[src/rtl/button_pkg.sv]
// rtl/button_pkg.sv - shared FSM state encoding and counter width for the button gesture block
package button_pkg;

    localparam int TCNT_W = 8;

    localparam logic [2:0] ST_IDLE   = 3'd0;
    localparam logic [2:0] ST_PRESS1 = 3'd1;
    localparam logic [2:0] ST_WAIT2  = 3'd2;
    localparam logic [2:0] ST_PRESS2 = 3'd3;
    localparam logic [2:0] ST_HOLD   = 3'd4;

    typedef enum logic [2:0] {
        IDLE   = ST_IDLE,
        PRESS1 = ST_PRESS1,
        WAIT2  = ST_WAIT2,
        PRESS2 = ST_PRESS2,
        HOLD   = ST_HOLD
    } state_t;

endpackage

[src/rtl/tick_prescaler.sv]
// rtl/tick_prescaler.sv - free-running 2**PWR_2 divider emitting a 1-cycle tick enable
// Ports:
//   clk    in   system clock
//   reset  in   synchronous, active-low
//   tick   out  1-cycle strobe each time the counter wraps
module tick_prescaler #(
    parameter int PWR_2 = 17
) (
    input  logic clk,
    input  logic reset,
    output logic tick
);

    logic [PWR_2-1:0] cnt;

    always_ff @(posedge clk) begin
        if (!reset) begin
            cnt <= '0;
        end else begin
            cnt <= cnt + PWR_2'(1);
        end
    end

    // All-ones is the last count before the wrap, so the tick coincides with it.
    assign tick = &cnt;

endmodule

[src/rtl/button_gesture.sv]
// rtl/button_gesture.sv - classifies a clean button level into short/double/long/repeat strobes
// Ports:
//   clk       in   system clock
//   reset     in   synchronous, active-low
//   btn       in   debounced, synchronized button level (1 = pressed)
//   short_o   out  1-cycle strobe: single press released before long, no second press
//   double_o  out  1-cycle strobe: second press released
//   long_o    out  1-cycle strobe: first press held LONG_TICKS
//   repeat_o  out  1-cycle strobe every REPEAT_TICKS while held after long_o
//   busy_o    out  level, high whenever a gesture is in progress
module button_gesture
    import button_pkg::*;
#(
    parameter int TICK_PWR2    = 17,
    parameter int LONG_TICKS   = 64,
    parameter int DCLICK_TICKS = 24,
    parameter int REPEAT_TICKS = 8
) (
    input  logic clk,
    input  logic reset,
    input  logic btn,
    output logic short_o,
    output logic double_o,
    output logic long_o,
    output logic repeat_o,
    output logic busy_o
);

    localparam logic [TCNT_W:0] LONG_CMP   = (TCNT_W+1)'(LONG_TICKS);
    localparam logic [TCNT_W:0] DCLICK_CMP = (TCNT_W+1)'(DCLICK_TICKS);
    localparam logic [TCNT_W:0] REPEAT_CMP = (TCNT_W+1)'(REPEAT_TICKS);

    state_t            state, state_d;
    logic [TCNT_W-1:0] tcnt;
    logic [TCNT_W:0]   tcnt_inc;
    logic              btn_q, rise, fall, tick;
    logic              tcnt_clr;
    logic              short_d, double_d, long_d, repeat_d;

    tick_prescaler #(.PWR_2(TICK_PWR2)) u_prescaler (
        .clk   (clk),
        .reset (reset),
        .tick  (tick)
    );

    assign rise = btn & ~btn_q;
    assign fall = ~btn & btn_q;

    // One bit wider so a saturated count can never alias onto a threshold.
    assign tcnt_inc = {1'b0, tcnt} + (TCNT_W+1)'(1);

    // Edges are tested before ticks in every state: an edge landing on a
    // timeout tick wins and the timeout event is dropped.
    always_comb begin
        state_d  = state;
        tcnt_clr = 1'b0;
        short_d  = 1'b0;
        double_d = 1'b0;
        long_d   = 1'b0;
        repeat_d = 1'b0;
        case (state)
            IDLE: begin
                if (rise) state_d = PRESS1;
            end
            PRESS1: begin
                if (fall) begin
                    state_d = WAIT2;
                end else if (tick && tcnt_inc == LONG_CMP) begin
                    long_d  = 1'b1;
                    state_d = HOLD;
                end
            end
            WAIT2: begin
                if (rise) begin
                    state_d = PRESS2;
                end else if (tick && tcnt_inc == DCLICK_CMP) begin
                    short_d = 1'b1;
                    state_d = IDLE;
                end
            end
            PRESS2: begin
                if (fall) begin
                    double_d = 1'b1;
                    state_d  = IDLE;
                end
            end
            HOLD: begin
                if (fall) begin
                    state_d = IDLE;
                end else if (tick && tcnt_inc == REPEAT_CMP) begin
                    repeat_d = 1'b1;
                    tcnt_clr = 1'b1;
                end
            end
            default: state_d = IDLE;
        endcase
    end

    always_ff @(posedge clk) begin
        // btn_q tracks btn even in reset so a press held through reset is not a rise.
        btn_q <= btn;
        if (!reset) begin
            state    <= IDLE;
            tcnt     <= '0;
            short_o  <= 1'b0;
            double_o <= 1'b0;
            long_o   <= 1'b0;
            repeat_o <= 1'b0;
        end else begin
            state    <= state_d;
            short_o  <= short_d;
            double_o <= double_d;
            long_o   <= long_d;
            repeat_o <= repeat_d;
            if (state_d != state || tcnt_clr) begin
                tcnt <= '0;
            end else if (tick && tcnt != '1) begin
                tcnt <= tcnt + TCNT_W'(1);
            end
        end
    end

    assign busy_o = (state != IDLE);

endmodule

[config.mk]
export PLATFORM = ihp-sg13g2
export DESIGN_NAME = button_gesture
export DESIGN_NICKNAME = d
export VERILOG_FILES = /design/src/rtl/button_pkg.sv /design/src/rtl/tick_prescaler.sv /design/src/rtl/button_gesture.sv
export SDC_FILE = /design/constraint.sdc
export NUM_CORES = 1
export LEC_CHECK = 0
export ABC_AREA = 1
export BUFFER_PORTS_ARGS = -buffer_cell sg13g2_buf_2
export CAP_MARGIN = 20
export CORE_AREA = 18 18 90 93
export CTS_BUF_LIST = sg13g2_buf_8 sg13g2_buf_16
export DETAILED_ROUTE_END_ITERATION = 16
export DIE_AREA = 0 0 108 111
export PLACE_DENSITY = 0.79
export SLEW_MARGIN = 30
export SYNTH_ARGS = -nofsm -noshare
export SYNTH_HDL_FRONTEND = slang
export SYNTH_HIERARCHICAL = 1
export SYNTH_SLANG_ARGS = --single-unit
[constraint.sdc]
create_clock -name clk -period 6.15 [get_ports clk]
set_input_delay 0.615 -clock clk [delete_from_list [all_inputs] [get_ports clk]]
set_output_delay 0.615 -clock clk [all_outputs]
set_load 0.01 [all_outputs]
Word level (Yosys, flattened, before mapping) --
Index checks and enable logic that the tools add are counted.
Storage, ports and cells: bits in registers 33, output and inout port bits 5, word-level logic and storage cells 53
Cells by class: add/sub/neg operators 3, equal/unequal tests 9, multiplexer cells 13, bitwise logic cells 7, reduce and logical (&&, ||, !) cells 13
Operators by type and width (number):
- $mux W3 | 6
- $add A17 B1 Y17 const B | 1
- $reduce_and A17 Y1 | 1
- $pmux W3 S4 | 1
- $add A8 B1 Y9 const B | 1
- $eq A9 B4 Y1 const B | 1
- $eq A9 B5 Y1 const B | 1
- $eq A9 B7 Y1 const B | 1
- $add A8 B1 Y8 const B | 1
- $ne A8 B8 Y1 const B | 1
- $eq A3 B2 Y1 const B | 2
- $mux W1 | 6
- $reduce_or A3 Y1 | 2
- $not A1 Y1 | 5
- $logic_and A1 B1 Y1 | 4
- $reduce_or A2 Y1 | 2
- $eq A3 B1 Y1 const B | 1
- $eq A3 B3 Y1 const B | 1
- $logic_not A3 Y1 | 1
- $ne A3 B3 Y1 | 1
- $reduce_bool A3 Y1 | 1
- $and A1 B1 Y1 | 2
- $reduce_and A2 Y1 | 1
- $logic_or A1 B1 Y1 | 1

Depth between registers and ports, before layout --
Gate-level depths: netlist of run 1.
depth in word-level cells 9, depth in mapped cells 17

By module --
Netlist of run 1, hierarchy kept.
By module, submodules not included:
- button_gesture | instances 1, cells an instance 110, area each 1573.1 sq um, sequential area each 783.8 sq um
- tick_prescaler | instances 1, cells an instance 85, area each 1395.3 sq um, sequential area each 832.8 sq um

Worst setup path after synthesis of run 1 --
OpenSTA, ideal clock, no wires.
path type flip-flop to flip-flop, start register u_prescaler.cnt[2], end register tcnt[0], setup time 124 ps, arrival 1911 ps, data required time 6026 ps, path slack 4116 ps, stages on the path, launching flop included 17, path buffers 0, clock period less this slack 2034 ps, path through dfrbpq_1 > inv_8 > nor3_2 > nand4_1 > nor3_2 > nand4_1 > nor3_2 > nand4_1 > inv_1 > inv_1 > nor3_1 > nand3_1 > nand3_1 > nand2_1 > nor2_2 > nand2_2 > nor2b_1
Between the ends: word-level cells in the longest chain between the ends 8
RTL lines:
- start, declared | line tick_prescaler.sv:14 | logic [PWR_2-1:0] cnt;
- start signal, assigned | line tick_prescaler.sv:20 | cnt <= cnt + PWR_2'(1);
- $reduce_and A17 Y1 * | line tick_prescaler.sv:25 | assign tick = &cnt;
- named net tick | line button_gesture.sv:36 | logic btn_q, rise, fall, tick;
- $logic_and A1 B1 Y1 (on tied branches) | line button_gesture.sv:68, button_gesture.sv:76
- $mux W3 (on tied branches) | line button_gesture.sv:68, button_gesture.sv:76
- $mux W3 (on tied branches) | line button_gesture.sv:66, button_gesture.sv:74
- $pmux W3 S4 | line button_gesture.sv:61 | case (state)
- $ne A3 B3 Y1 | line button_gesture.sv:115 | if (state_d != state || tcnt_clr) begin
- $logic_or A1 B1 Y1 | line button_gesture.sv:115
- $reduce_or A2 Y1 (no line)
- end signal, assigned | line button_gesture.sv:118 | tcnt <= tcnt + TCNT_W'(1);
- end, declared | line button_gesture.sv:34 | logic [TCNT_W-1:0] tcnt;
Mark *: on every way through the listed nets, which the timed path passes. The rest lies on a longest branch. A chain may end at the register's enable or synchronous reset.

Worst setup path after layout of run 1 --
start register u_prescaler.cnt[2], end register tcnt[3]
The elaborated chain is that of the path after synthesis.

==> results of run 1 <==
==> synthesized netlist by cell type <==
library cell	n
nor3_2	4
nor2_2	2
nor4_1	1
inv_8	1
o21ai_1	6
nor2_1	29
nand2_2	2
a21oi_1	4
nor3_1	21
nand4_1	5
xnor2_1	4
buf_1	1
tiehi	2
nor2b_1	9
and2_1	3
inv_2	1
xor2_1	1
inv_1	30
nor2b_2	1
nand3b_1	1
nand3_1	8
nand2_1	25
dfrbpq_1	33
nand2b_2	1
==> metal layers <==
layer / global-route usage / routed length [um] / vias up
Metal3: 0.0731 / 1630 / 17
Metal5: 0 / 0 / -
Metal2: 0.127 / 1920 / 513
Metal4: 0 / 88 / 0
Metal1: - / - / 717
==> power groups by stage <==
stage	logic (W)	registers [W]	clock network (W)
after CTS	0.0000113	0.000295	0.000174
after global placement	0.0000111	0.000297	0
after global routing	0.0000135	0.000295	0.000186
after detailed placement	0.0000113	0.000297	0
after floorplan	0.00000860	0.000297	0
final	0.0000116	0.000295	0.000170
==> per-stage QoR <==
step | power, W | area [sq um]
CTS | 0.000480 | 3510
global placement | 0.000308 | 3260
floorplan | 0.000305 | 3190
finish | 0.000477 | 3510
detailed placement | 0.000308 | 3260
global route | 0.000494 | 3510
==> cells by family after synthesis <==
| logic type | after synthesis | synth area share |
|---|---|---|
| XOR/XNOR | 5 | 0.0244 |
| AND/OR/NAND/NOR | 112 | 0.329 |
| AO/OA/AOI/OAI | 10 | 0.0306 |
| flip-flops | 33 | 0.545 |
| other | 2 | 0.00489 |
| buffers and inverters | 33 | 0.0660 |
==> path summary, 6_finish.rpt <==
check / from / end / cells past startpoint
worst max-delay path: u_prescaler/cnt[2] / tcnt[3] / 16
worst min-delay path: u_prescaler/cnt[0] / u_prescaler/cnt[0] / 1
worst max register to register: u_prescaler/cnt[2] / tcnt[3] / 16
worst min register to register: u_prescaler/cnt[0] / u_prescaler/cnt[0] / 1
==> state kept, by name (all words and copies together) (netlist names) <==
register	count
btn_q	1
double_o	1
long_o	1
repeat_o	1
short_o	1
state	3
tcnt	8
u_prescaler/cnt	17
==> worst max-delay path: stages, from the launching register on <==
cell and delay [ns]:
dfrbpq_1 0.24, inv_8 0.04, nor3_2 0.14, nand4_1 0.19, nor3_2 0.15, nand4_1 0.20
nor3_2 0.18, nand4_1 0.15, inv_1 0.12, inv_1 0.08, nor3_1 0.13, nand3_1 0.19
nand3_1 0.07, nand2_1 0.08, nor2_2 0.06, nand2_2 0.12, nor2b_1 0.08
==> area by class of cell <==
cell class	count	share of cell area
multi-input cells	127	0.325
repair buffers	8	0.0202
flip-flops and latches	33	0.461
inverters	32	0.0538
tie cells	33	0.0683
clock buffers	9	0.0605
clock inverters	7	0.0109
==> impl_results.md, run 1 <==
- Status: completed
- Total die area: 12000 sq um
- Worst VDD drop: 1.12 mV
- Final non-filler cell total: 249
- Initial core utilization: 0.578
- Post-Route WL: 3640 um
- DR vias/cell: 5.01
- CTS clock-pin slew for the worst setup and hold paths: 0.03 ns
- Mapped Cells: 195
- Placed Cells: 233
- Synth area leader: dfrbpq_1
- Max-fanout violation count: 0
- Reg area: 1620 sq um
- Filler instances: 254
- Total CTS buffers: 9
- Largest net degree at the start of global routing: 9
- TAP cells: 0
- CP arrival: 2.41 ns
- Combinational share of power: 0.024
- # IOs: 8
- Nets: 247
- Synth cell types: 24
- Most common cell after layout, fill and taps aside: inv_1
- Initial DRT Pass Iterations: 4
- Chip height: 111 um
- Synth top area share: 0.545
- Final slew viol count: 0
- Antenna cells: 0
- R2R setup slack: 3.78 ns
- Post-route DRC: 0
- Setup Fix Bufs, Post-CTS: 0
- Hold Path Class: reg2reg
- Drt initial violations: 70
- Synth warnings: 4
- Pre-CTS setup slack: 3.79 ns
- Sequential Power Share: 0.618
- CTS tree: built
- Unrepaired setup endpoints after global routing: no
- WS Path Type: reg2reg
- WP data required: 6.19 ns
- Most frequent cells in the layout: 37 x inv_1, 33 x dfrbpq_1, 33 x tiehi
- Via count: 1247
- FP Rows: 19
- Wirelength per Cell: 14.6 um
- Seq/Total Area, Yosys: 0.545
- Worst Path Max Fanout: 8
- Post-CTS sizing: 0
- DPL Wire Length: 2720 um
- Worst Skew: 0.00177 ns
- Multi-input gate area: 1140 sq um
- Share of cells above drive strength 1: 0.112
- CTS root buffer: buf_8
- Synthesized area: 2970 sq um
- Clock Path Buffers: 2
- Latest clock arrival within the worst-skew pair: 0.16 ns
- Vias in the first global route: 1206
- Switching Power: 0.0000694 W
- ANT nets after route: 0
- CP Launch Type: flip-flop
- Pint: 0.000407 W
- Core area: 5140 sq um
- Cts hold-fix bufs: 0
- Switching Share: 0.146
- Pwr dens: 136 nW/um^2
- Aggregate global-route resource usage: 0.0480
- Synthesis-to-finish area growth: 18.2%
- Crit. End Element: flip-flop
- Final setup fails: 0
- Actual slew at the worst max-slew pin: 0.191 ns
- Final worst-path cycle share: 0.386
- CTS sink cnt: 33
- Final Hold Viols: 0
- Largest cells by area after synthesis: dfrbpq_1 54%, nor2_1 7.1%, nor3_1 6.4%
- Fmax: 421 MHz
- Number of synthesized register bits: 33
- Fin Hold WS: 0.299 ns
- First-pass GRT wire length: 6340 um
- GRT overflow: 0
- IO buf count: 7
- Syn avg cell area: 15.2 sq um
- Setup TNS: 0 ns
- Initial antenna violation count: 0
- Final worst slack: 3.78 ns
- Htree depth: 3
- MaxCap Viol Count: 0
- Clock share of power: 0.357
- Routability Congestion: 0.456
- Die W: 108 um
- Core Util, Final: 0.683
- Leakage power: 119 nW
- Post-route minimum period: 2.37 ns
- Worst slew margin: 0.924
Power figures use the tool's default switching activity.
==> run 2, diff against run 1 <==
--- a/config.mk
+++ b/config.mk
@@ -8,11 +8,11 @@
 export ABC_AREA = 1
 export BUFFER_PORTS_ARGS = -buffer_cell sg13g2_buf_2
 export CAP_MARGIN = 20
-export CORE_AREA = 18 18 90 93
+export CORE_AREA = 18 18 94 97
 export CTS_BUF_LIST = sg13g2_buf_8 sg13g2_buf_16
 export DETAILED_ROUTE_END_ITERATION = 16
-export DIE_AREA = 0 0 108 111
-export PLACE_DENSITY = 0.79
+export DIE_AREA = 0 0 112 115
+export PLACE_DENSITY = 0.75
 export SLEW_MARGIN = 30
 export SYNTH_ARGS = -nofsm -noshare
 export SYNTH_HDL_FRONTEND = slang
==> constraint.sdc (replaced) <==
create_clock -name clk -period 1.95 [get_ports clk]
set_input_delay 0.195 -clock clk [delete_from_list [all_inputs] [get_ports clk]]
set_output_delay 0.195 -clock clk [all_outputs]
set_load 0.01 [all_outputs]
==> run 2 against run 1 <==
Clock skew up 0.00051 ns; worst setup slack worse by 3.7 ns; largest power group unchanged; clock power rose to 3.2 times the previous value; sequential share of layout area down 2.9 points.
==> impl_results.md, run 2 (synthesized netlist as in run 1, its figures left out) <==
- Worst setup startpoint: u_prescaler/cnt[1]
- Post-Route WL: 4110 um
- Fin Hold WS: 0.137 ns
- Pint: 0.00129 W
- Critical R2R Launch: u_prescaler/cnt[1]
- MaxCap Viol Count: 0
- Most common cell after layout, fill and taps aside: inv_1
- Worst VDD drop: 5.14 mV
- Core area: 5700 sq um
- Buf/Inv on CP: 1
- Chip height: 115 um
- CTS tree: built
- Htree depth: 3
- Post-route minimum period: 1.89 ns
- Synthesis-to-finish area growth: 26.7%
- Clock Path Buffers: 2
- Most frequent cells in the layout: 34 x inv_1, 33 x tiehi, 30 x dfrbpq_1, 30 x buf_1, 29 x nor2_1
- Hold Path Class: in2reg
- GRT overflow: 0
- Total CTS buffers: 9
- CTS clock-pin slew for the worst setup and hold paths: 0.03 ns
- CP cell instances: nand2_2, nor3_2, nand4_1, nor3_2, nand4_1, nor3_2, nand4_1, inv_2, nand3_1, nor2_1, nand2_2, nand2_1, nand3_1, nand2_2, nor2b_1
- Length of routed Metal4 wiring: 167 um
- Max-fanout violation count: 0
- Final Hold Viols: 0
- Crit path max-delay family: simple AND/OR/NAND/NOR gates
- Actual slew at the worst max-slew pin: 0.196 ns
- First-pass GRT wire length: 6560 um
- Post-route DRC: 0
- FP Rows: 20
- Total die area: 12900 sq um
- CP arrival: 1.94 ns
- Initial core utilization: 0.521
- Final non-filler cell total: 279
- Final setup fails: 0
- Worst Path Max Fanout: 8
- # IOs: 8
- CTS sink cnt: 33
- Initial antenna violation count: 0
- Largest register FFs: 17
- Clock share of power: 0.357
- DR vias/cell: 4.81
- Pwr dens: 401 nW/um^2
- Latest clock arrival within the worst-skew pair: 0.17 ns
- Setup TNS: 0 ns
- Top reg by flops: u_prescaler/cnt
- Fmax: 529 MHz
- Final slew viol count: 0
- Placed Cells: 242
- Top layer in use: Metal5
- Switching Power: 0.000221 W
- Worst path slowest cell: dfrbpq_2
- Core Util, Final: 0.660
- CP Launch Type: flip-flop
- Switching Share: 0.146
- TAP cells: 0
- Worst Skew: 0.00227 ns
- Worst Min Path Start: btn
- WL Metal2: 2200 um
- Via count: 1343
- Routability Congestion: 0.466
- Aggregate global-route resource usage: 0.0474
- WP data required: 2.00 ns
- Vias in the first global route: 1285
- WS Path Type: reg2reg
- Antenna cells: 0
- CP peak stage delay: 0.19 ns
- Crit. End Element: flip-flop
- Worst slew margin: 0.922
- Drt initial violations: 52
- Sequential Power Share: 0.617
- Metal3 Wirelength: 1720 um
- Combinational share of power: 0.026
- Share of cells above drive strength 1: 0.140
- Initial DRT Pass Iterations: 4
- CTS root buffer: buf_8
- DPL Wire Length: 2870 um
- Filler instances: 302
- ANT nets after route: 0
- Largest net degree at the start of global routing: 9
- Unrepaired setup endpoints after global routing: yes
- Final worst-path cycle share: 0.969
- IO buf count: 7
- Top flop regs: u_prescaler/cnt (17), tcnt (8), state (3)
- Status: completed
- Leakage power: 136 nW
- Cts hold-fix bufs: 0
- Nets: 277
- Die W: 112 um
- Wirelength per Cell: 14.7 um
[run 2: changes by cell type in the layout (fill, tap and decap cells not counted), sizes merged]
cell	before	now
buf	17	47
[run 2: worst register-to-register path: stages (launching register included)]
cell and delay [ns]:
dfrbpq_2 0.19, nand2_2 0.07, nor3_2 0.10, nand4_1 0.17, nor3_2 0.11, nand4_1 0.16
nor3_2 0.10, nand4_1 0.16, inv_2 0.08, nand3_1 0.11, nor2_1 0.10, nand2_2 0.08
nand2_1 0.05, nand3_1 0.11, nand2_2 0.12, nor2b_1 0.05
[run 2: power groups by stage]
stage	Sequential (W)	Combinational [W]	Clock (W)
finish	0.000931	0.0000389	0.000538
detailed placement	0.000938	0.0000356	0
CTS	0.000930	0.0000359	0.000552
floorplan	0.000936	0.0000270	0
global placement	0.000937	0.0000351	0
global route	0.000930	0.0000449	0.000585
[run 2: final timing paths]
path,slack [ns],end,depth (start not counted)
worst max-delay path,0.06,tcnt[5],15
worst min-delay path,0.14,btn_q,1
worst max register to register,0.06,tcnt[5],15
worst min register to register,0.31,u_prescaler/cnt[12],2
[run 2: final cells by class]
type | count | area, sq um | share of cell area
tie | 33 | 240 | 0.0637
multi-input combinational | 127 | 1160 | 0.308
timing repair buffer | 38 | 290 | 0.0772
clock inverter | 7 | 38.1 | 0.0101
sequential | 33 | 1620 | 0.431
inverter | 32 | 198 | 0.0526
clock buffer | 9 | 212 | 0.0565
[run 2: stage by stage]
step / instance area (sq um) / worst slack (ns) / total power (W)
global placement: 3340 / 0.0460 / 0.000972
global route: 3760 / -0.119 / 0.00156
detailed placement: 3340 / -0.0232 / 0.000973
floorplan: 3210 / -0.0594 / 0.000963
finish: 3760 / 0.0604 / 0.00151
CTS: 3590 / 0.00176 / 0.00152
[run 2: timing repair]
item / in CTS / in global routing
setup buffers: 0 / 21
endpoints found under the setup margin: 8 / 9
resized for setup: 0 / 7
gates cloned: 0 / 0
pin swaps: 3 / 6
[run 2: per-layer routing]
metal | global-route usage | vias up
Metal1 | - | 777
Metal2 | 0.122 | 541
Metal3 | 0.0742 | 23
Metal4 | 0 | 2
Metal5 | 0 | -
==> run 3, diff against run 2 <==
--- a/config.mk
+++ b/config.mk
@@ -8,10 +8,10 @@
 export ABC_AREA = 1
 export BUFFER_PORTS_ARGS = -buffer_cell sg13g2_buf_2
 export CAP_MARGIN = 20
-export CORE_AREA = 18 18 94 97
+export CORE_AREA = 30 30 106 109
 export CTS_BUF_LIST = sg13g2_buf_8 sg13g2_buf_16
 export DETAILED_ROUTE_END_ITERATION = 16
-export DIE_AREA = 0 0 112 115
+export DIE_AREA = 0 0 136 139
 export PLACE_DENSITY = 0.75
 export SLEW_MARGIN = 30
 export SYNTH_ARGS = -nofsm -noshare
==> run 3 against run 2 <==
Combinational power about the same; sequential share of layout area down 0.25 points; final cell count up 1.4%; register-to-register slack about the same; power up 0.20%; worst hold slack worse by 0.0048 ns; critical path depth up 2; via count up 2.6%; non-clock buffer count up 4; count of clock-buffer cells in the layout unchanged; routed wire length up 5.5%; flip-flop and latch count unchanged; critical path type unchanged; highest routed layer is now Metal4.
==> impl_results.md, run 3 (synthesized netlist as in run 1, its figures left out) <==
- Status: completed
- Drt initial violations: 75
- Post-route DRC: 0
- Largest net degree at the start of global routing: 9
- Core area: 5700 sq um
- Most frequent cells in the layout: 35 x inv_1, 35 x buf_1, 33 x tiehi
- Worst Path Max Fanout: 8
- Die W: 136 um
- Worst VDD drop: 4.01 mV
- Nets: 281
- Design area: 3780 sq um
- CTS clock-pin slew for the worst setup and hold paths: 0.03 ns
- Switching Power: 0.000223 W
- Worst path slowest cell: dfrbpq_2
- Actual slew at the worst max-slew pin: 0.207 ns
- FP Rows: 20
- Crit. End Element: flip-flop
- Chip height: 139 um
- Final Hold Viols: 0
- CP peak stage delay: 0.21 ns
- Fmax: 530 MHz
- Cells on worst reg2reg path: 17
- CP cell instances: inv_8, nor3_2, nand4_1, buf_1, nor3_2, nand4_1, nor3_2, nand4_1, inv_2, nand3_1, buf_1, nor3_1, nand2_1, nand2_1, nor2_2, nand2_2, nor2b_1
- Post-route minimum period: 1.89 ns
- IO buf count: 7
- Critical R2R Launch: u_prescaler/cnt[2]
- Max-fanout violation count: 0
- Hold Path Class: in2reg
- Antenna cells: 0
- Share of cells above drive strength 1: 0.127
- WP data required: 2.00 ns
- Leakage power: 135 nW
- Htree depth: 3
- Worst slew margin: 0.917
- Total die area: 18900 sq um
- Total CTS buffers: 9
- Combinational share of power: 0.026
- First-pass GRT wire length: 7260 um
- Aggregate global-route resource usage: 0.0341
- Final slew viol count: 0
- GRT overflow: 0
- Clock Path Buffers: 2
- Unrepaired setup endpoints after global routing: yes
- WS Path Type: reg2reg
- Placed standard-cell area: 3360 sq um
- Pint: 0.00129 W
- Routability Congestion: 0.474
- Number of cells on the critical path: 17
- Buf/Inv on CP: 4
- CTS sink cnt: 33
- Final worst-path cycle share: 0.967
- Total Power: 0.00151 W
- Critical Path End: tcnt[0]
- Initial DRT Pass Iterations: 4
- Initial core utilization: 0.521
- Latest clock arrival within the worst-skew pair: 0.17 ns
- CTS tree: built
- Top reg by flops: u_prescaler/cnt
- Top flop regs: u_prescaler/cnt (17), tcnt (8), state (3)
- Worst Skew: 0.00331 ns
- Crit path max-delay family: simple AND/OR/NAND/NOR gates
- CP Launch Type: flip-flop
- DPL Wire Length: 3040 um
- Vias in the first global route: 1395
- Largest register FFs: 17
- Hold depth: 1
- MaxCap Viol Count: 0
- Worst setup startpoint: u_prescaler/cnt[2]
- Sequential Power Share: 0.616
- CTS root buffer: buf_8
- Synthesis-to-finish area growth: 27.4%
- Via count: 1378
- Post-Route WL: 4330 um
- Reg2reg end: tcnt[0]
- # IOs: 8
- Wirelength per Cell: 15.3 um
- ANT nets after route: 0
- Switching Share: 0.148
- DR vias/cell: 4.87
- Pwr dens: 399 nW/um^2
- TAP cells: 0
- Cts hold-fix bufs: 0
- Final setup fails: 0
- Initial antenna violation count: 0
- CP arrival: 1.94 ns
- R2R setup slack: 0.06 ns
- Clock share of power: 0.358
- Fin Hold WS: 0.132 ns
==> run 3: worst min-delay path by stage <==
stage                               endpoint                from
after floorplan                        btn_q                 btn
after global placement    u_prescaler/cnt[0]  u_prescaler/cnt[0]
after detailed placement  u_prescaler/cnt[0]  u_prescaler/cnt[0]
after CTS                              btn_q                 btn
after global routing                   btn_q                 btn
final                                  btn_q                 btn
==> run 3: layer usage <==
layer | part of all wire | wire length, um | vias up | GRT usage
Metal5 | 0 | 0 | - | 0
Metal4 | 0.024 | 104 | 0 | 0
Metal3 | 0.43 | 1870 | 17 | 0.0540
Metal2 | 0.54 | 2360 | 579 | 0.0854
Metal1 | - | - | 782 | -
==> run 3: final cells by class <==
cell class / count / area [sq um]
clock buffers: 9 / 212
clock inverters: 7 / 38.1
fillers: 298 / 1920
inverters: 32 / 196
multi-input cells: 127 / 1160
flip-flops and latches: 33 / 1620
tie cells: 33 / 240
repair buffers: 42 / 318
==> run 3: repair_timing <==
| action | 4_1_cts | 5_1_grt |
|---|---|---|
| pin swaps | 2 | 8 |
| setup endpoints to repair | 8 | 12 |
| endpoints found under the hold margin | 0 | 0 |
| resized for setup | 0 | 4 |
| setup buffers | 19 | 7 |
| gates cloned | 0 | 0 |
==> run 3: per-stage QoR <==
step	setup slack [ns]	TNS, ns	util	cells
2_1_floorplan	-0.0594	-0.475	-	226
3_3_place_gp	0.0355	0	0.589	245
3_5_place_dp	-0.0589	-0.362	0.589	245
4_1_cts	0.0116	0	0.658	280
5_1_grt	-0.103	-0.744	0.664	283
6_report	0.0647	0	0.664	283
==> run 3: power by group through the flow <==
stage	clock network, W	logic [W]	registers [W]
2_1_floorplan	0	0.0000270	0.000936
3_3_place_gp	0	0.0000359	0.000937
3_5_place_dp	0	0.0000368	0.000937
4_1_cts	0.000550	0.0000370	0.000930
5_1_grt	0.000584	0.0000453	0.000930
6_report	0.000540	0.0000392	0.000930
